Note: the PDK is modified. The flow below ran on IHP SG13G2 with a modified .lib file, in which the cells' delays, pin capacitances and power were randomly rescaled. The results are therefore not those of the original IHP SG13G2. The other PDK files (.lef, .gds, wire RC) are unchanged.

File: src/rtl/deser8.sv
`timescale 1ns/1ps
// deser8: rebuilds an 8-bit word from a serial bit stream, LSB first, and
// hands completed words downstream through a one-entry valid/ready register.
// A partial word is discarded after TIMEOUT idle cycles (0 disables this).
// Optional feature macro DESER8_PARITY_EN: after bit 7 one more bit carrying
// even parity is expected; a mismatch still delivers the word and pulses par_err.
module deser8 #(
  parameter int TIMEOUT = 15
) (
  input  logic       clk,
  input  logic       reset,
  input  logic       din,
  input  logic       din_valid,
  output logic [2:0] idx,
  output logic [7:0] d_out,
  output logic       d_valid,
  input  logic       d_ready,
  output logic       overrun,
  output logic       timeout,
  output logic       par_err
);

  localparam int CW = (TIMEOUT > 0) ? $clog2(TIMEOUT + 1) : 1;
  // The timeout fires on the idle edge that brings the count to TIMEOUT,
  // so the stored count never exceeds TIMEOUT-1.
  localparam logic [CW-1:0] CNT_LAST = (TIMEOUT > 0) ? CW'(TIMEOUT - 1) : '0;

  typedef enum logic [1:0] {
    S_IDLE   = 2'd0,
    S_SHIFT  = 2'd1,
    S_PARITY = 2'd2
  } state_t;

  state_t          state_q, state_d;
  logic [2:0]      idx_q, idx_d;
  logic [7:0]      shift_q, shift_d, shift_wr;
  logic [CW-1:0]   cnt_q, cnt_d;
  logic [7:0]      dout_q, dout_d;
  logic            dvld_q, dvld_d;
  logic            ovr_q, ovr_d;
  logic            tmo_q, tmo_d;
  logic            tmo_hit;
  logic            word_done;
  logic [7:0]      word_val;

  assign tmo_hit = (TIMEOUT > 0) && (state_q != S_IDLE) && !din_valid && (cnt_q == CNT_LAST);

`ifdef DESER8_PARITY_EN
  logic perr_q, perr_d;
  logic par_bad;
  assign word_done = din_valid && (state_q == S_PARITY);
  assign word_val  = shift_q;
  assign par_bad   = din != (^shift_q);
  assign perr_d    = word_done && par_bad;
  assign par_err   = perr_q;
`else
  assign word_done = din_valid && (state_q == S_SHIFT) && (idx_q == 3'd7);
  assign word_val  = shift_wr;
  assign par_err   = 1'b0;
`endif

  assign idx     = idx_q;
  assign d_out   = dout_q;
  assign d_valid = dvld_q;
  assign overrun = ovr_q;
  assign timeout = tmo_q;

  // State register.
  always_ff @(posedge clk or posedge reset) begin
    if (reset) state_q <= S_IDLE;
    else       state_q <= state_d;
  end

  // Next-state: start on the first bit, finish after bit 7 (or the parity bit), abandon on timeout.
  always_comb begin
    state_d = state_q;
    case (state_q)
      S_IDLE:  if (din_valid) state_d = S_SHIFT;
      S_SHIFT: begin
        if (din_valid) begin
`ifdef DESER8_PARITY_EN
          if (idx_q == 3'd7) state_d = S_PARITY;
`else
          if (idx_q == 3'd7) state_d = S_IDLE;
`endif
        end else if (tmo_hit) begin
          state_d = S_IDLE;
        end
      end
`ifdef DESER8_PARITY_EN
      S_PARITY: if (din_valid || tmo_hit) state_d = S_IDLE;
`endif
      default: state_d = S_IDLE;
    endcase
  end

  // Shift register with the incoming bit written at the current index.
  always_comb begin
    shift_wr         = shift_q;
    shift_wr[idx_q]  = din;
  end

  // Datapath next-state: bit capture, idle counter, output register and pulses.
  always_comb begin
    idx_d   = idx_q;
    shift_d = shift_q;
    cnt_d   = cnt_q;
    dout_d  = dout_q;
    dvld_d  = dvld_q;
    ovr_d   = 1'b0;
    tmo_d   = 1'b0;

    if (din_valid && (state_q != S_PARITY)) begin
      shift_d = shift_wr;
      idx_d   = idx_q + 3'd1;
    end

    if ((state_q == S_IDLE) || din_valid) begin
      cnt_d = '0;
    end else if (tmo_hit) begin
      cnt_d   = '0;
      idx_d   = 3'd0;
      shift_d = '0;
      tmo_d   = 1'b1;
    end else if (cnt_q != CNT_LAST) begin
      cnt_d = cnt_q + CW'(1);
    end

    if (dvld_q && d_ready) dvld_d = 1'b0;

    // A completed word takes the slot if it is empty or draining now; otherwise it is lost.
    if (word_done) begin
      if (!dvld_q || d_ready) begin
        dout_d = word_val;
        dvld_d = 1'b1;
      end else begin
        ovr_d = 1'b1;
      end
    end
  end

  // Datapath registers.
  always_ff @(posedge clk or posedge reset) begin
    if (reset) begin
      idx_q   <= 3'd0;
      shift_q <= 8'h00;
      cnt_q   <= '0;
      dout_q  <= 8'h00;
      dvld_q  <= 1'b0;
      ovr_q   <= 1'b0;
      tmo_q   <= 1'b0;
`ifdef DESER8_PARITY_EN
      perr_q  <= 1'b0;
`endif
    end else begin
      idx_q   <= idx_d;
      shift_q <= shift_d;
      cnt_q   <= cnt_d;
      dout_q  <= dout_d;
      dvld_q  <= dvld_d;
      ovr_q   <= ovr_d;
      tmo_q   <= tmo_d;
`ifdef DESER8_PARITY_EN
      perr_q  <= perr_d;
`endif
    end
  end

endmodule
File: config.mk
export PLATFORM = ihp-sg13g2
export DESIGN_NAME = deser8
export DESIGN_NICKNAME = d
export VERILOG_FILES = /design/src/rtl/deser8.sv
export SDC_FILE = /design/constraint.sdc
export NUM_CORES = 1
export LEC_CHECK = 0
export ABC_AREA = 1
export BUFFER_PORTS_ARGS = -buffer_cell sg13g2_buf_2
export CAP_MARGIN = 20
export CORE_MARGIN = 24
export CORE_UTILIZATION = 56
export DETAILED_ROUTE_END_ITERATION = 10
export GPL_ROUTABILITY_DRIVEN = 0
export LIB_FILES = /design/modified/sg13g2_stdcell_typ_1p20V_25C.lib
export PLACE_DENSITY = 0.9
export SLEW_MARGIN = 20
export SYNTH_ARGS = -nofsm -noshare
export SYNTH_HDL_FRONTEND = slang
export SYNTH_SLANG_ARGS = --single-unit
File: constraint.sdc
create_clock -name clk -period 1 [get_ports clk]
set_input_delay 0.15 -clock clk [delete_from_list [all_inputs] [get_ports clk]]
set_output_delay 0.15 -clock clk [all_outputs]
set_load 0.005 [all_outputs]
File: ihp-sg13g2_excerpts/config.mk
# Some lines of ihp-sg13g2/config.mk
# The design's config.mk overrides what is set with ?=.
export DONT_USE_CELLS += \
sg13g2_lgcp_1 \
sg13g2_sighold \
sg13g2_slgcp_1 \
sg13g2_dfrbp_2
export IO_PLACER_V ?= Metal2
export IO_PLACER_H ?= Metal3
export MIN_ROUTING_LAYER    ?= Metal2
export MAX_ROUTING_LAYER    ?= Metal5
File: ihp-sg13g2_excerpts/tech.lef
# Some lines of ihp-sg13g2/lef/sg13g2_tech.lef
LAYER Metal1
  TYPE ROUTING ;
  DIRECTION HORIZONTAL ;
  PITCH 0.42 ;
  WIDTH 0.16 ;
END Metal1
LAYER Metal2
  TYPE ROUTING ;
  DIRECTION VERTICAL ;
  PITCH 0.48 ;
  WIDTH 0.20 ;
END Metal2
LAYER Metal3
  TYPE ROUTING ;
  DIRECTION HORIZONTAL ;
  PITCH 0.42 ;
  WIDTH 0.20 ;
END Metal3
LAYER Metal4
  TYPE ROUTING ;
  DIRECTION VERTICAL ;
  PITCH 0.48 ;
  WIDTH 0.20 ;
END Metal4
LAYER Metal5
  TYPE ROUTING ;
  DIRECTION HORIZONTAL ;
  PITCH 0.42 ;
  WIDTH 0.20 ;
END Metal5
# Some lines of ihp-sg13g2/lef/sg13g2_stdcell.lef
SITE CoreSite
  CLASS CORE ;
  SIZE 0.48 BY 3.78 ;
END CoreSite
File: ihp-sg13g2_excerpts/setRC.tcl
# Some lines of ihp-sg13g2/setRC.tcl
# kohm/um and pF/um, for estimates until the routed wires are extracted.
set_layer_rc -layer Metal2 -resistance 2.53519E-03 -capacitance 1.69121E-04
set_layer_rc -layer Metal3 -resistance 1.54329E-03 -capacitance 1.82832E-04
set_layer_rc -layer Metal4 -resistance 6.31424E-04 -capacitance 1.66454E-04
set_layer_rc -layer Metal5 -resistance 6.84051E-04 -capacitance 8.57431E-05
set_wire_rc -signal -resistance 2.07259E-03 -capacitance 1.73072E-04
set_wire_rc -clock -resistance 2.48603E-03 -capacitance 1.44812E-04
File: ihp-sg13g2_excerpts/modified/cells.lib
/* modified .lib (not the original values) */
/* Excerpt of the modified library that the flow read. It holds, for a selection of cell families,
   the type with the most total area after synthesis of the first run. Some cells of the worst setup
   path after synthesis of the first run are included. Delay tables are given for some arcs of that
   path, cut to the rows and columns near its slews and loads. The other tables are samples, cut to
   their first index points. Everything else is left out. */
/* /design/modified/sg13g2_stdcell_typ_1p20V_25C.lib (modified) */
library (sg13g2_stdcell_typ_1p20V_25C) {
  delay_model : table_lookup;
  capacitive_load_unit (1,pf);
  leakage_power_unit : "1pW";
  time_unit : "1ns";
  voltage_unit : "1V";
  nom_voltage : 1.2;
  power_lut_template (POWER_7x7ds1) {
    variable_1 : input_transition_time;
    variable_2 : total_output_net_capacitance;
  }
  lu_table_template (TIMING_DELAY_7x7ds1) {
    variable_1 : input_net_transition;
    variable_2 : total_output_net_capacitance;
  }
  power_lut_template (passive_POWER_7x1ds1) {
    variable_1 : input_transition_time;
  }
  cell (sg13g2_a21oi_1) {
    area : 9.072;
    cell_leakage_power : 83.5682;
    pin (Y) {
      direction : "output";
      function : "!((A1*A2)+B1)";
      max_capacitance : 0.3;
      timing () {
        related_pin : "A1";
        timing_sense : negative_unate;
        timing_type : combinational;
        cell_rise (TIMING_DELAY_7x7ds1) {
          index_1 ("0.0186, 0.0966");
          index_2 ("0.001, 0.0234");
          values ( \
            "0.0361209, 0.137601", \
            "0.0559388, 0.162595" \
          );
        }
      }
      internal_power () {
        related_pin : "B1";
        rise_power (POWER_7x7ds1) {
          index_1 ("0.0186, 0.0966");
          index_2 ("0.001, 0.0234, 0.039");
          values ( \
            "0.00205045, 0.00245955, 0.00242181", \
            "0.0019961, 0.00223201, 0.00227592" \
          );
        }
      }
    }
    pin (A1) {
      direction : "input";
      capacitance : 0.00352629;
    }
    pin (A2) {
      direction : "input";
      capacitance : 0.0035679;
    }
    pin (B1) {
      direction : "input";
      capacitance : 0.0033676;
    }
  }
  cell (sg13g2_and3_1) {
    area : 12.7008;
    cell_leakage_power : 129.063;
    pin (X) {
      direction : "output";
      function : "(A*B*C)";
      max_capacitance : 0.3;
      timing () {
        related_pin : "A";
        timing_sense : positive_unate;
        timing_type : combinational;
        cell_rise (TIMING_DELAY_7x7ds1) {
          index_1 ("0.0186, 0.0966");
          index_2 ("0.001, 0.0234, 0.039");
          values ( \
            "0.0979914, 0.180404, 0.228323", \
            "0.132653, 0.215622, 0.263855" \
          );
        }
      }
    }
    pin (A) {
      direction : "input";
      capacitance : 0.00233286;
    }
    pin (B) {
      direction : "input";
      capacitance : 0.00231326;
    }
    pin (C) {
      direction : "input";
      capacitance : 0.00232068;
    }
  }
  cell (sg13g2_buf_8) {
    area : 23.5872;
    cell_leakage_power : 581.86;
    pin (X) {
      direction : "output";
      function : "A";
      max_capacitance : 2.4;
      timing () {
        related_pin : "A";
        timing_sense : positive_unate;
        timing_type : combinational;
        cell_rise (TIMING_DELAY_7x7ds1) {
          index_1 ("0.0186, 0.0966, 0.174");
          index_2 ("0.001, 0.1872, 0.312");
          values ( \
            "0.039668, 0.0913848, 0.12253", \
            "0.0665117, 0.119063, 0.150103", \
            "0.083976, 0.137922, 0.168895" \
          );
        }
      }
    }
    pin (A) {
      direction : "input";
      capacitance : 0.00805183;
    }
  }
  cell (sg13g2_dfrbpq_1) {
    area : 48.9888;
    cell_leakage_power : 265.468;
    pin (Q) {
      direction : "output";
      function : "IQ";
      max_capacitance : 0.3;
      timing () {
        related_pin : "CLK";
        timing_sense : non_unate;
        timing_type : rising_edge;
        cell_rise (TIMING_DELAY_7x7ds1) {
          index_1 ("0.0186, 0.0966, 0.174");
          index_2 ("0.001, 0.0234, 0.039");
          values ( \
            "0.12036, 0.170598, 0.203951", \
            "0.14929, 0.199971, 0.233413", \
            "0.169055, 0.219643, 0.253077" \
          );
        }
      }
    }
    pin (CLK) {
      direction : "input";
      capacitance : 0.00288047;
      internal_power () {
        rise_power (passive_POWER_7x1ds1) {
          index_1 ("0.0186, 0.0966, 0.174");
          values ( \
            "0.0181168, 0.0174832, 0.0175265" \
          );
        }
      }
    }
    pin (D) {
      direction : "input";
      capacitance : 0.0014764;
    }
    pin (RESET_B) {
      direction : "input";
      capacitance : 0.00529013;
    }
    ff (IQ,IQN) {
      clear : "RESET_B'";
      clocked_on : "CLK";
      next_state : "D";
    }
  }
  cell (sg13g2_inv_1) {
    area : 5.4432;
    cell_leakage_power : 53.5527;
    pin (Y) {
      direction : "output";
      function : "!(A)";
      max_capacitance : 0.3;
      timing () {
        related_pin : "A";
        timing_sense : negative_unate;
        timing_type : combinational;
        cell_rise (TIMING_DELAY_7x7ds1) {
          index_1 ("0.0186, 0.0966");
          index_2 ("0.001, 0.0234, 0.039");
          values ( \
            "0.0230325, 0.0950845, 0.143513", \
            "0.0446134, 0.142664, 0.193023" \
          );
        }
      }
    }
    pin (A) {
      direction : "input";
      capacitance : 0.00372769;
    }
  }
  cell (sg13g2_nand2_2) {
    area : 10.8864;
    cell_leakage_power : 141.324;
    pin (Y) {
      direction : "output";
      function : "!(A*B)";
      max_capacitance : 0.6;
      timing () {
        related_pin : "A";
        timing_sense : negative_unate;
        timing_type : combinational;
        cell_fall (TIMING_DELAY_7x7ds1) {
          index_1 ("0.0966, 0.174");
          index_2 ("0.001, 0.0468");
          values ( \
            "0.0574238, 0.200464", \
            "0.0713421, 0.242895" \
          );
        }
      }
      timing () {
        related_pin : "B";
        timing_sense : negative_unate;
        timing_type : combinational;
        cell_fall (TIMING_DELAY_7x7ds1) {
          index_1 ("0.0966, 0.174, 0.3294");
          index_2 ("0.001, 0.0468, 0.078");
          values ( \
            "0.0676795, 0.200781, 0.280086", \
            "0.083457, 0.23801, 0.320908", \
            "0.103176, 0.299131, 0.391981" \
          );
        }
      }
    }
    pin (A) {
      direction : "input";
      capacitance : 0.00603895;
    }
    pin (B) {
      direction : "input";
      capacitance : 0.00617018;
    }
  }
  cell (sg13g2_nor2_1) {
    area : 7.2576;
    cell_leakage_power : 45.6079;
    pin (Y) {
      direction : "output";
      function : "!(A+B)";
      max_capacitance : 0.3;
      timing () {
        related_pin : "B";
        timing_sense : negative_unate;
        timing_type : combinational;
        cell_fall (TIMING_DELAY_7x7ds1) {
          index_1 ("0.0186, 0.0966");
          index_2 ("0.001, 0.0234");
          values ( \
            "0.0153571, 0.0516184", \
            "0.0302375, 0.0838467" \
          );
        }
      }
      internal_power () {
        related_pin : "B";
        rise_power (POWER_7x7ds1) {
          index_1 ("0.0186, 0.0966");
          index_2 ("0.001, 0.0234");
          values ( \
            "0.00339231, 0.0040268", \
            "0.00326562, 0.00364214" \
          );
        }
      }
    }
    pin (A) {
      direction : "input";
      capacitance : 0.00364882;
    }
    pin (B) {
      direction : "input";
      capacitance : 0.00350287;
    }
  }
  cell (sg13g2_nor2b_1) {
    area : 9.072;
    pin (Y) {
      direction : "output";
      function : "!(A+!B_N)";
      max_capacitance : 0.3;
      timing () {
        related_pin : "A";
        timing_sense : negative_unate;
        timing_type : combinational;
        cell_rise (TIMING_DELAY_7x7ds1) {
          index_1 ("0.0966, 0.174");
          index_2 ("0.001, 0.0234, 0.039");
          values ( \
            "0.0407779, 0.142352, 0.20555", \
            "0.0494314, 0.165761, 0.229956" \
          );
        }
      }
    }
    pin (A) {
      direction : "input";
      capacitance : 0.00350818;
    }
    pin (B_N) {
      direction : "input";
      capacitance : 0.00271912;
    }
  }
  cell (sg13g2_tielo) {
    area : 7.2576;
    cell_leakage_power : 29.5025;
    pin (L_LO) {
      direction : "output";
      function : "0";
    }
  }
  cell (sg13g2_xnor2_1) {
    area : 14.5152;
    cell_leakage_power : 146.075;
    pin (Y) {
      direction : "output";
      function : "!(A^B)";
      max_capacitance : 0.3;
      timing () {
        related_pin : "A";
        timing_sense : non_unate;
        timing_type : combinational;
        cell_rise (TIMING_DELAY_7x7ds1) {
          index_1 ("0.0186, 0.0966");
          index_2 ("0.001, 0.0234");
          values ( \
            "0.0402531, 0.137947", \
            "0.060634, 0.161751" \
          );
        }
      }
    }
    pin (A) {
      direction : "input";
      capacitance : 0.00584666;
    }
    pin (B) {
      direction : "input";
      capacitance : 0.00529184;
    }
  }
}
Results with the modified .lib:
; ---- Yosys cells after proc, flatten, opt, wreduce, memory -nomap -nowiden
; Index checks and enable logic that the tools add are counted.
[totals]
output_inout_bits = 15
inputBits = 5
wordCells = 60
register_bits = 28
[classes]
n_lt_le_gt_ge = 2
eq_ne = 8
reduce_logical = 16
addsub = 2
mux = 24
[ops]
columns = cell, n
row1 = 8-bit two-way mux, 3
row2 = 4-bit two-way mux, 3
row3 = 3-bit two-way mux, 3
row4 = 8-bit bitwise mux, 1
row5 = 1-bit two-way mux, 8
row6 = 2-bit two-way mux, 4
row7 = 1-bit logical AND, 7
row8 = "4-bit by 1-bit adder with 4-bit output, second input constant", 1
row9 = "4-bit equality test, second input constant", 1
row10 = "3-bit by 4-bit less-than comparator with 1-bit output, second input constant", 1
row11 = "2-bit != test, second input constant", 2
row12 = "4-bit != test, second input constant", 1
row13 = 2-bit case mux with 2 select lines, 1
row14 = "3-bit by 1-bit adder with 3-bit output, second input constant", 1
row15 = 1-bit demux with 3-bit select, 1
row16 = "3-bit equality test, second input constant", 1
row17 = "3-bit by 1-bit >= comparator with 1-bit output, second input constant", 1
row18 = "3-bit by 2-bit != test with 1-bit output, second input constant", 1
row19 = "3-bit != test, second input constant", 1
row20 = 3-bit AND reduction, 1
row21 = 3-bit nonzero test, 1
row22 = "2-bit by 1-bit equality test with 1-bit output, second input constant", 1
row23 = 1-bit zero test, 2
row24 = 2-bit zero test, 1
row25 = 3 further kinds, 4

; ---- Longest topological paths before layout
; Gate-level depths: netlist of the first run.
[logic_depth]
word_depth = 8
ltp_mapped = 7
mapped_depth_nobuf = 6

; ---- Least setup slack after synthesis of the first run
; OpenSTA, ideal clock, no wires.
[synth_timing]
path_type = register -> register
startpoint = register idx_q[2] (netlist: idx[2])
endpoint = register dout_q[0] (netlist: d_out[0])
arrival_time_ns = 0.663
setup_slack_ns = 0.248
path_stages_with_launch = 6
setup_time_ns = 0.089
path_cell_list = dfrbpq_1 nand2_2 nor3_2 nand2_2 nor2b_1 nor2_1
[synth_between]
elab_chain_cells = 5
elab_cells_between_ends = 9
classes_between = order compare (2) / eq/ne (1) / mux (3) / reduce/logical (3)
[synth_lines]
columns = item, line_no
row1 = "start, declared", 35  ; logic [2:0] idx_q, idx_d;
row2 = "start signal, assigned", 156  ; idx_q <= idx_d;
row3 = 3-bit by 4-bit less-than comparator with 1-bit output (not written as such) / 3-bit by 1-bit >= comparator with 1-bit output (equally long branches), 100  ; shift_wr[idx_q] = din;
row4 = 1-bit logical AND (not written as such), 100
row5 = 1-bit two-way mux (not written as such), 100
row6 = 1-bit demux with 3-bit select, 100
row7 = 8-bit bitwise mux, 100
row8 = "end signal, assigned", 159  ; dout_q <= dout_d;
row9 = "end, declared", 38  ; logic [7:0] dout_q, dout_d;
; Several ways; a longest one is shown, not always the timed one.
; A chain may end at the register's enable or synchronous reset.

; ---- Worst setup path after layout of the first run
[layout_timing]
startpoint = register idx_q[1] (netlist: idx[1])
endpoint = register dout_q[7] (netlist: d_out[7])
; The elaborated chain is that of the path after synthesis.

; ---- Cells and area after synthesis of the first run, for the excerpt's cell types
[synth_cells_by_type]
columns = cell_type, n, area_um2
row1 = dfrbpq_1, 27, 1322.7
row2 = nor2_1, 56, 406.4
row3 = nor2b_1, 16, 145.2
row4 = a21oi_1, 12, 108.9
row5 = inv_1, 13, 70.8
row6 = buf_8, 2, 47.2
row7 = nand2_2, 3, 32.7
row8 = xnor2_1, 2, 29.0
row9 = and3_1, 1, 12.7
row10 = tielo, 1, 7.3
row11 = types not in the excerpt (10), 32, 341.1
row12 = total, 165, 2523.8

; ---- Cell delays on the worst setup path before layout of the first run
; OpenSTA, ideal clock, no wires.
[synth_path_start]
path_type = register -> register
launch_clk_at_ns = 0.0000
[synth_path_arcs]
columns = cell_type, arc, edges, input_slew_ns, load_cap_pF, cell_delay_ns, t_out_ns
row1 = dfrbpq_1, CLK->Q, rise->rise, 0.0000, 0.0332, 0.1845, 0.1845
row2 = nand2_2, B->Y, rise->fall, 0.1096, 0.0242, 0.1396, 0.3241
row3 = nor3_2, B->Y, fall->rise, 0.1056, 0.0178, 0.1178, 0.4419
row4 = nand2_2, A->Y, rise->fall, 0.1062, 0.0273, 0.1434, 0.5853
row5 = nor2b_1, A->Y, fall->rise, 0.1207, 0.0036, 0.0558, 0.6411
row6 = nor2_1, B->Y, rise->fall, 0.0470, 0.0015, 0.0217, 0.6628
[synth_capture]
arrival_time_ns = 0.6628
required_ns = 0.9108
setup_slack_ns = 0.2480

Results with the modified .lib:
==> results_dict.tcl, run 1 <==
set metrics [dict create \
    r2r_setup_slack_ns 0.13 \
    cap_viol_max_count 0 \
    status "completed" \
    htreeDepth 2 \
    dieArea_um2 13300 \
    die_y_um 115 \
    nWellTaps 0 \
    syn_inst 165 \
    hold_viol_final 0 \
    reg2reg_from "idx[1]" \
    rr_worst_depth 5 \
    crit_path_end_kind "register" \
    port_buffers 18 \
    powerDensity_nw_per_um2 1740 \
    final_area_um2 2720 \
    register_area_um2 1320 \
    clock-sinks 27 \
    core_area_um2 4290 \
    cellLeakagePower_nw 59.2 \
    fin_skew_ns 0.00767 \
    drc 0 \
    wl_mm 4.16 \
    synth.distinct_cells 20 \
    wl_per_cell_um 21.3 \
    diodes 0 \
    drv_fanout 0 \
    drtIter0Drc 100 \
    grt_pass1_wl_mm 6.89 \
    grt_pass1_vias 1143 \
    synth_warnings 1 \
    ys_ff_latch 27 \
    layoutNonFillerInstCount 195 \
    cts_root_buf "buf_2" \
    final_nets 201 \
    placed_area_um2 2660 \
    required_ns 1.06 \
    finalSetupViolCount 0 \
    syn_nets 170 \
    hold_start "din_valid" \
    totalPowerFinal_mw 4.75 \
    vias 1145 \
    cp.arrival_ns 0.93 \
    min_to "shift_q[1]" \
    final_cell_mix "nor2_1, dfrbpq_1, buf_2" \
    slew_violations 0 \
    metal3_usage_pct 6.84 \
    grt_max_degree 9 \
    synth_area_um2 2520 \
    antenna_found_initial 0 \
    avgSynthCellArea_um2 15.3 \
    pre_cts_slack_ns 0.142 \
    relSlewSlack_pct 92.0 \
    fin_crit_ns 0.872 \
    r2r-end "d_out[7]" \
    via_per_inst 5.87 \
    num-fill-cells 237 \
    overflow 0 \
    clk_latency_ns 0.14 \
    first_pass_iters 4 \
    cp-start-kind "register" \
    cts-hold-fix-buffers 0 \
    vdd_drop_max_mv 13.3 \
    cts_repair_resize_count 0 \
    clk_pin_slew_worst_paths_ns 0.06 \
    hpwl_mm 3.28 \
    die_width_um 115 \
    row_count 17 \
    rsz0062_at_grt "no" \
    fin_setup_tns_ns 0 \
    clockBufferDepth 2 \
    hp-class "input port to register" \
    grt_use_metal4_pct 0 \
    cts_buffers 5 \
    hold_depth 3 \
    cts_tree "built" \
    finalCoreUtilization_pct 63.5 \
    initial_core_util_pct 58.9 \
    io_pins 20 \
    synth.yosys.seq_area_share_pct 52.4 \
    post-cts-setup-buffers 0 \
    drive_gt1_share_pct 15.9 \
    crit_path_max_fanout 8 \
    multi_input_area_um2 978 \
    syn2layout_area_growth_pct 7.84 \
    metal2_usage_pct 13.1 \
    layout_setup_ws_ns 0.128 \
    worst_pin_slew_ns 0.202 \
    max_clock_freq_mhz 1150 \
    fin_crit_sh_pct 87.2 \
    criticalPathCategory "register to register" \
    dp.cells 189 \
    grt-busiest-layer "Metal2" \
    ant_nets 0 \
    grt.total_usage_pct 4.78 \
    holdWs_ns 0.188 \
    final_common_cell "nor2_1" \
]
==> flip-flops by register name, indices dropped and copies added (netlist names) <==
register / flops
idx: 3
state_q: 1
overrun: 1
timeout: 1
shift_q: 8
d_valid: 1
d_out: 8
cnt_q: 4
==> worst max path at each step <==
stage                     endpoint  depth (start not counted)    from  slack [ns]
after floorplan           cnt_q[0]                          1   reset        0.17
after global placement    d_out[4]                          5  idx[2]        0.20
after detailed placement  d_out[7]                          5  idx[1]        0.14
after CTS                 d_out[7]                          5  idx[1]        0.14
after global routing      d_out[7]                          5  idx[2]        0.04
final                     d_out[7]                          5  idx[1]        0.13
==> cell families (layout without fill, tap and decap cells) <==
| kind of cell | Yosys count | after routing | synth area share (%) |
|---|---|---|---|
| buf+inv | 21 | 51 | 8.55 |
| simple gates | 102 | 102 | 33.3 |
| compound gates | 12 | 12 | 4.31 |
| flops | 27 | 27 | 52.4 |
| other cells | 1 | 1 | 0.288 |
| xor+xnor | 2 | 2 | 1.15 |
==> cell type report <==
class / count / share of cell area, %
flip-flops and latches: 27 / 48.6
multi-input cells: 116 / 35.9
repair buffers: 31 / 10.1
inverters: 14 / 2.87
clock buffers: 6 / 2.20
tie cells: 1 / 0.267
==> power breakdown <==
group	internal (mW)	total (mW)	switching, mW
clock network	0.184	0.400	0.216
registers	3.14	3.32	0.176
logic	0.557	1.03	0.468
==> per-layer routing <==
layer | part of all wire (%) | wire (um)
Metal5 | 0 | 0
Metal4 | 4.6 | 191
Metal2 | 55 | 2300
Metal3 | 40 | 1670
==> worst max-delay path, stage by stage (launching register included) <==
cell and delay [ns]:
dfrbpq_1 0.23, nand2_2 0.19, nor3_2 0.12, nand2_2 0.16
nor2b_1 0.07, nor2_1 0.03
==> cells in the mapped netlist <==
cell type  instances  area, um^2
inv_2              1        7.26
nand2_1            2        14.5
nand2b_1           2        18.1
buf_2              1        9.07
nand2_2            3        32.7
buf_16             1        45.4
dfrbpq_1          27        1320
nor3_2             1        16.3
and3_1             1        12.7
inv_1             13        70.8
buf_8              2        47.2
nor2b_1           16         145
nor3_1            19         172
a21oi_1           12         109
nor2_1            56         406
nor4_1             2        21.8
buf_1              1        7.26
buf_4              2        29.0
xnor2_1            2        29.0
tielo              1        7.26
No activity file was read; power rests on OpenSTA's default activity.
==> run 2, diff against run 1 <==
- BUFFER_PORTS_ARGS: -buffer_cell sg13g2_buf_2 -> unset
- CORE_UTILIZATION: 56 -> 61
- DONT_BUFFER_PORTS: unset -> 1
- GPL_TIMING_DRIVEN: unset -> 1
Results with the modified .lib:
==> results_dict.tcl, run 2 (synthesis results as in run 1) <==
set metrics [dict create \
    status "completed" \
    final_cell_mix "nor2_1, dfrbpq_1, nor3_1" \
    first_pass_iters 4 \
    clockBufferDepth 2 \
    cts_root_buf "buf_2" \
    powerDensity_nw_per_um2 1820 \
    criticalPathCategory "register to register" \
    fin_skew_ns 0.00758 \
    via_per_inst 6.26 \
    worst_pin_slew_ns 0.190 \
    clk_pin_slew_worst_paths_ns 0.05 \
    min_to "shift_q[0]" \
    grt_pass1_vias 1095 \
    drive_gt1_share_pct 6.25 \
    r2r_setup_slack_ns 0.17 \
    drv_fanout 0 \
    final_common_cell "nor2_1" \
    dieArea_um2 12600 \
    ant_nets 0 \
    r2r-end "d_out[0]" \
    cts_tree "built" \
    cp_cell_sequence "nand2_2 > nor3_2 > nand2_2 > nor2b_1 > nor2_1" \
    core_area_um2 3890 \
    slew_violations 0 \
    crit_path_max_fanout 8 \
    p_clk_share_pct 8.8 \
    die_width_um 112 \
    fin_setup_tns_ns 0 \
    cap_viol_max_count 0 \
    nWellTaps 0 \
    cts_repair_resize_count 0 \
    p_sw_share_pct 18.6 \
    hpwl_mm 3.23 \
    hold_viol_final 0 \
    crit_path_end_kind "register" \
    combPwrFrac_pct 19.5 \
    initial_core_util_pct 64.9 \
    grt_max_degree 12 \
    grt.total_usage_pct 4.85 \
    cp-start-kind "register" \
    crit_slowest_cell "dfrbpq_1" \
    row_count 16 \
    required_ns 1.05 \
    io_pins 20 \
    wl_mm 4.07 \
    grt_pass1_wl_mm 6.69 \
    clk_latency_ns 0.14 \
    rr_worst_depth 5 \
    relSlewSlack_pct 92.4 \
    die_y_um 112 \
    pwr-share-seq_pct 71.7 \
    wl_per_cell_um 23.1 \
    vdd_drop_max_mv 9.95 \
    switching_power_uw 858 \
    cellLeakagePower_nw 52.3 \
    port_buffers 0 \
    antenna_found_initial 0 \
    diodes 0 \
    drc 0 \
    vias 1101 \
    holdWs_ns 0.102 \
    hold_start "din_valid" \
    crit_top_cell "nand2_2" \
    finalSetupViolCount 0 \
    syn2layout_area_growth_pct 0.359 \
    fin_crit_ns 0.835 \
    max_clock_freq_mhz 1200 \
    rsz0062_at_grt "no" \
    cts-hold-fix-buffers 0 \
    final_nets 182 \
    finalCoreUtilization_pct 65.1 \
    clock-sinks 27 \
    fin_crit_sh_pct 83.5 \
    reg2reg_from "idx[0]" \
    totalPowerFinal_mw 4.62 \
    cp.arrival_ns 0.89 \
    intPower_mw 3.76 \
    cpPeakStageDelay_ns 0.21 \
    htreeDepth 2 \
    cts_buffers 5 \
    overflow 0 \
    hp-class "input port to register" \
    post-cts-setup-buffers 0 \
    hold_depth 2 \
    drtIter0Drc 94 \
]
run 2: cell types whose count changed in the layout (fill, tap and decap cells not counted), sizes merged:
cell,previous run,this run
buf,37,18
run 2: layout make-up:
| cell class | instances | area [um^2] |
|---|---|---|
| clock buffers | 6 | 59.9 |
| inverters | 14 | 78.0 |
| tie cells | 1 | 7.26 |
| fillers | 189 | 1360 |
| flip-flops and latches | 27 | 1320 |
| repair buffers | 12 | 87.1 |
| multi-input cells | 116 | 978 |
run 2: how the worst max path moves through the flow:
stage | from | endpoint | depth (start not counted)
6_report | idx[0] | d_out[0] | 5
5_1_grt | idx[0] | d_out[5] | 5
4_1_cts | idx[0] | d_out[0] | 5
3_5_place_dp | idx[0] | d_out[2] | 5
3_3_place_gp | idx[1] | d_out[2] | 7
2_1_floorplan | reset | cnt_q[0] | 1
run 2: metrics by stage:
stage | area [um^2] | instances | setup WS (ns)
final | 2530 | 176 | 0.165
after detailed placement | 2470 | 170 | 0.181
after global placement | 2470 | 170 | 0.223
after floorplan | 2520 | 165 | 0.165
after global routing | 2530 | 176 | 0.0809
after CTS | 2530 | 176 | 0.183
run 2: worst max-delay path: cells and delay by family, from the launching register on:
family           cells  cell delay (ns)
and+or+nand+nor      5             0.54
DFF                  1             0.21
run 2: layer usage:
layer	share of wire (%)	GRT usage (%)	up-vias	wire (um)
Metal4	5.1	0.305	0	209
Metal3	41	6.93	46	1680
Metal2	54	12.9	498	2180
Metal1	-	-	557	-
Metal5	0	0	-	0
run 2: power by group through the flow:
stage | Combinational (mW) | Sequential, mW | Clock (mW)
finish | 0.900 | 3.32 | 0.407
global route | 0.999 | 3.35 | 0.450
CTS | 0.895 | 3.33 | 0.411
detailed placement | 0.895 | 3.36 | 0
global placement | 0.858 | 3.35 | 0
floorplan | 0.818 | 3.31 | 0
==> run 3, diff against run 2 <==
- clock period: 1 -> 0.8 ns (I/O delays scaled with it)
Results with the modified .lib:
==> results_dict.tcl, run 3 (synthesis results as in run 1) <==
set metrics [dict create \
    rsz0062_at_grt "no" \
    worst_path_dominant_cell_family "simple AND/OR/NAND/NOR gates" \
    final_nets 187 \
    syn2layout_area_growth_pct 2.44 \
    core_area_um2 3890 \
    die_width_um 112 \
    rr_worst_depth 6 \
    cap_viol_max_count 0 \
    cts_root_buf "buf_2" \
    vdd_drop_max_mv 11.9 \
    die_y_um 112 \
    drive_gt1_share_pct 9.39 \
    fin_setup_tns_ns 0 \
    initial_core_util_pct 64.9 \
    row_count 16 \
    relSlewSlack_pct 93.8 \
    fin_crit_sh_pct 90.6 \
    worst_pin_slew_ns 0.156 \
    wl_metal3_mm 1.64 \
    finalSetupViolCount 0 \
    fin_crit_ns 0.725 \
    crit_path_max_fanout 5 \
    antenna_found_initial 0 \
    wl_mm 4.16 \
    ant_nets 0 \
    drc 0 \
    crit_cells 6 \
    max_clock_freq_mhz 1380 \
    overflow 0 \
    holdWs_ns 0.0684 \
    placed_area_um2 2500 \
    drv_fanout 0 \
    grt_pass1_vias 1133 \
    wl_per_cell_um 23.0 \
    cp.arrival_ns 0.77 \
    powerDensity_nw_per_um2 2250 \
    required_ns 0.85 \
    vias 1121 \
    dieArea_um2 12600 \
    first_pass_iters 4 \
    final_area_um2 2590 \
    status "completed" \
    final_common_cell "nor2_1" \
    hold_depth 2 \
    cellLeakagePower_nw 50.2 \
    cp.buffers_inverters 2 \
    cpPeakStageDelay_ns 0.19 \
    crit_slowest_cell "dfrbpq_1" \
    clk_pin_slew_worst_paths_ns 0.05 \
    final_cell_mix "nor2_1, dfrbpq_1, nor3_1" \
    cp_cell_sequence "inv_1 > buf_2 > nor3_1 > nor2_1 > nor2b_1 > nor2_1" \
    clk_latency_ns 0.14 \
    port_buffers 0 \
    diodes 0 \
    grt.total_usage_pct 4.87 \
    grt_max_degree 12 \
    grt_pass1_wl_mm 6.85 \
    clock-sinks 27 \
    fin_skew_ns 0.00567 \
    hp-class "input port to register" \
    wirelength_metal2_mm 2.30 \
    routed-wl-metal4_um 228 \
    crit_path_end_kind "register" \
    io_pins 20 \
    criticalPathCategory "register to register" \
    htreeDepth 2 \
    cts_tree "built" \
    hpwl_mm 3.32 \
    cp-start-kind "register" \
    nWellTaps 0 \
    via_per_inst 6.19 \
    slew_violations 0 \
    hold_viol_final 0 \
    drtIter0Drc 108 \
    clockBufferDepth 2 \
    cts_buffers 5 \
    crit_top_cell "nor2_1" \
]
==> run 3: cell types whose count changed in the layout (fill, tap and decap cells not counted) <==
cell	change
buf_1	+1
dfrbpq_1	-1
dfrbpq_2	+1
buf_2	+3
buf_4	+1
inv_2	+1
inv_1	-1
==> run 3: cell type report <==
class	instances	area (um^2)
tie cells	1	7.26
fillers	191	1300
clock buffers	6	59.9
multi-input cells	116	978
inverters	14	79.8
flip-flops and latches	27	1320
repair buffers	17	136
==> run 3: power by group <==
group	total (mW)	internal, mW	switching (mW)
combinational	1.15	0.583	0.564
sequential	4.17	3.94	0.231
clock	0.506	0.230	0.276
==> run 3: what timing repair did <==
item | in CTS | in global routing
hold buffers | 0 | 0
setup buffers | 0 | 2
gates resized for setup | 0 | 2
setup endpoints to repair | 0 | 8
hold endpoints to repair | 0 | 0
==> run 3: routing by layer <==
| layer | up-vias | share of wire, % | global-route usage [%] |
|---|---|---|---|
| Metal5 | - | 0 | 0 |
| Metal1 | 576 | - | - |
| Metal4 | 0 | 5.5 | 0.496 |
| Metal2 | 507 | 55 | 13.2 |
| Metal3 | 38 | 39 | 6.67 |
==> run 3: through the flow <==
| step | utilization [%] | instances | power (mW) | setup slack, ns |
|---|---|---|---|---|
| 2_1_floorplan | - | 165 | 5.16 | 0.0480 |
| 3_3_place_gp | 64.3 | 173 | 5.27 | 0.0983 |
| 3_5_place_dp | 64.3 | 173 | 5.34 | 0.0383 |
| 4_1_cts | 65.8 | 179 | 5.81 | 0.0299 |
| 5_1_grt | 66.5 | 181 | 6.03 | 0.0140 |
| 6_report | 66.5 | 181 | 5.82 | 0.0751 |
==> run 3: path summary, 6_finish.rpt <==
check	from	end	slack (ns)
worst max-delay path	idx[0]	d_out[7]	0.08
worst min-delay path	din_valid	idx[0]	0.07
worst max register to register	idx[0]	d_out[7]	0.08
worst min register to register	shift_q[1]	shift_q[1]	0.23
max in group asynchronous	reset	d_out[1]	0.45
min in group asynchronous	reset	shift_q[4]	0.15
==> run 3: worst register-to-register path, delay by kind of cell, from the launching register on <==
kind          cells  stage delay, ns
simple gates      4            0.24
buf+inv           2            0.22
flops             1            0.19
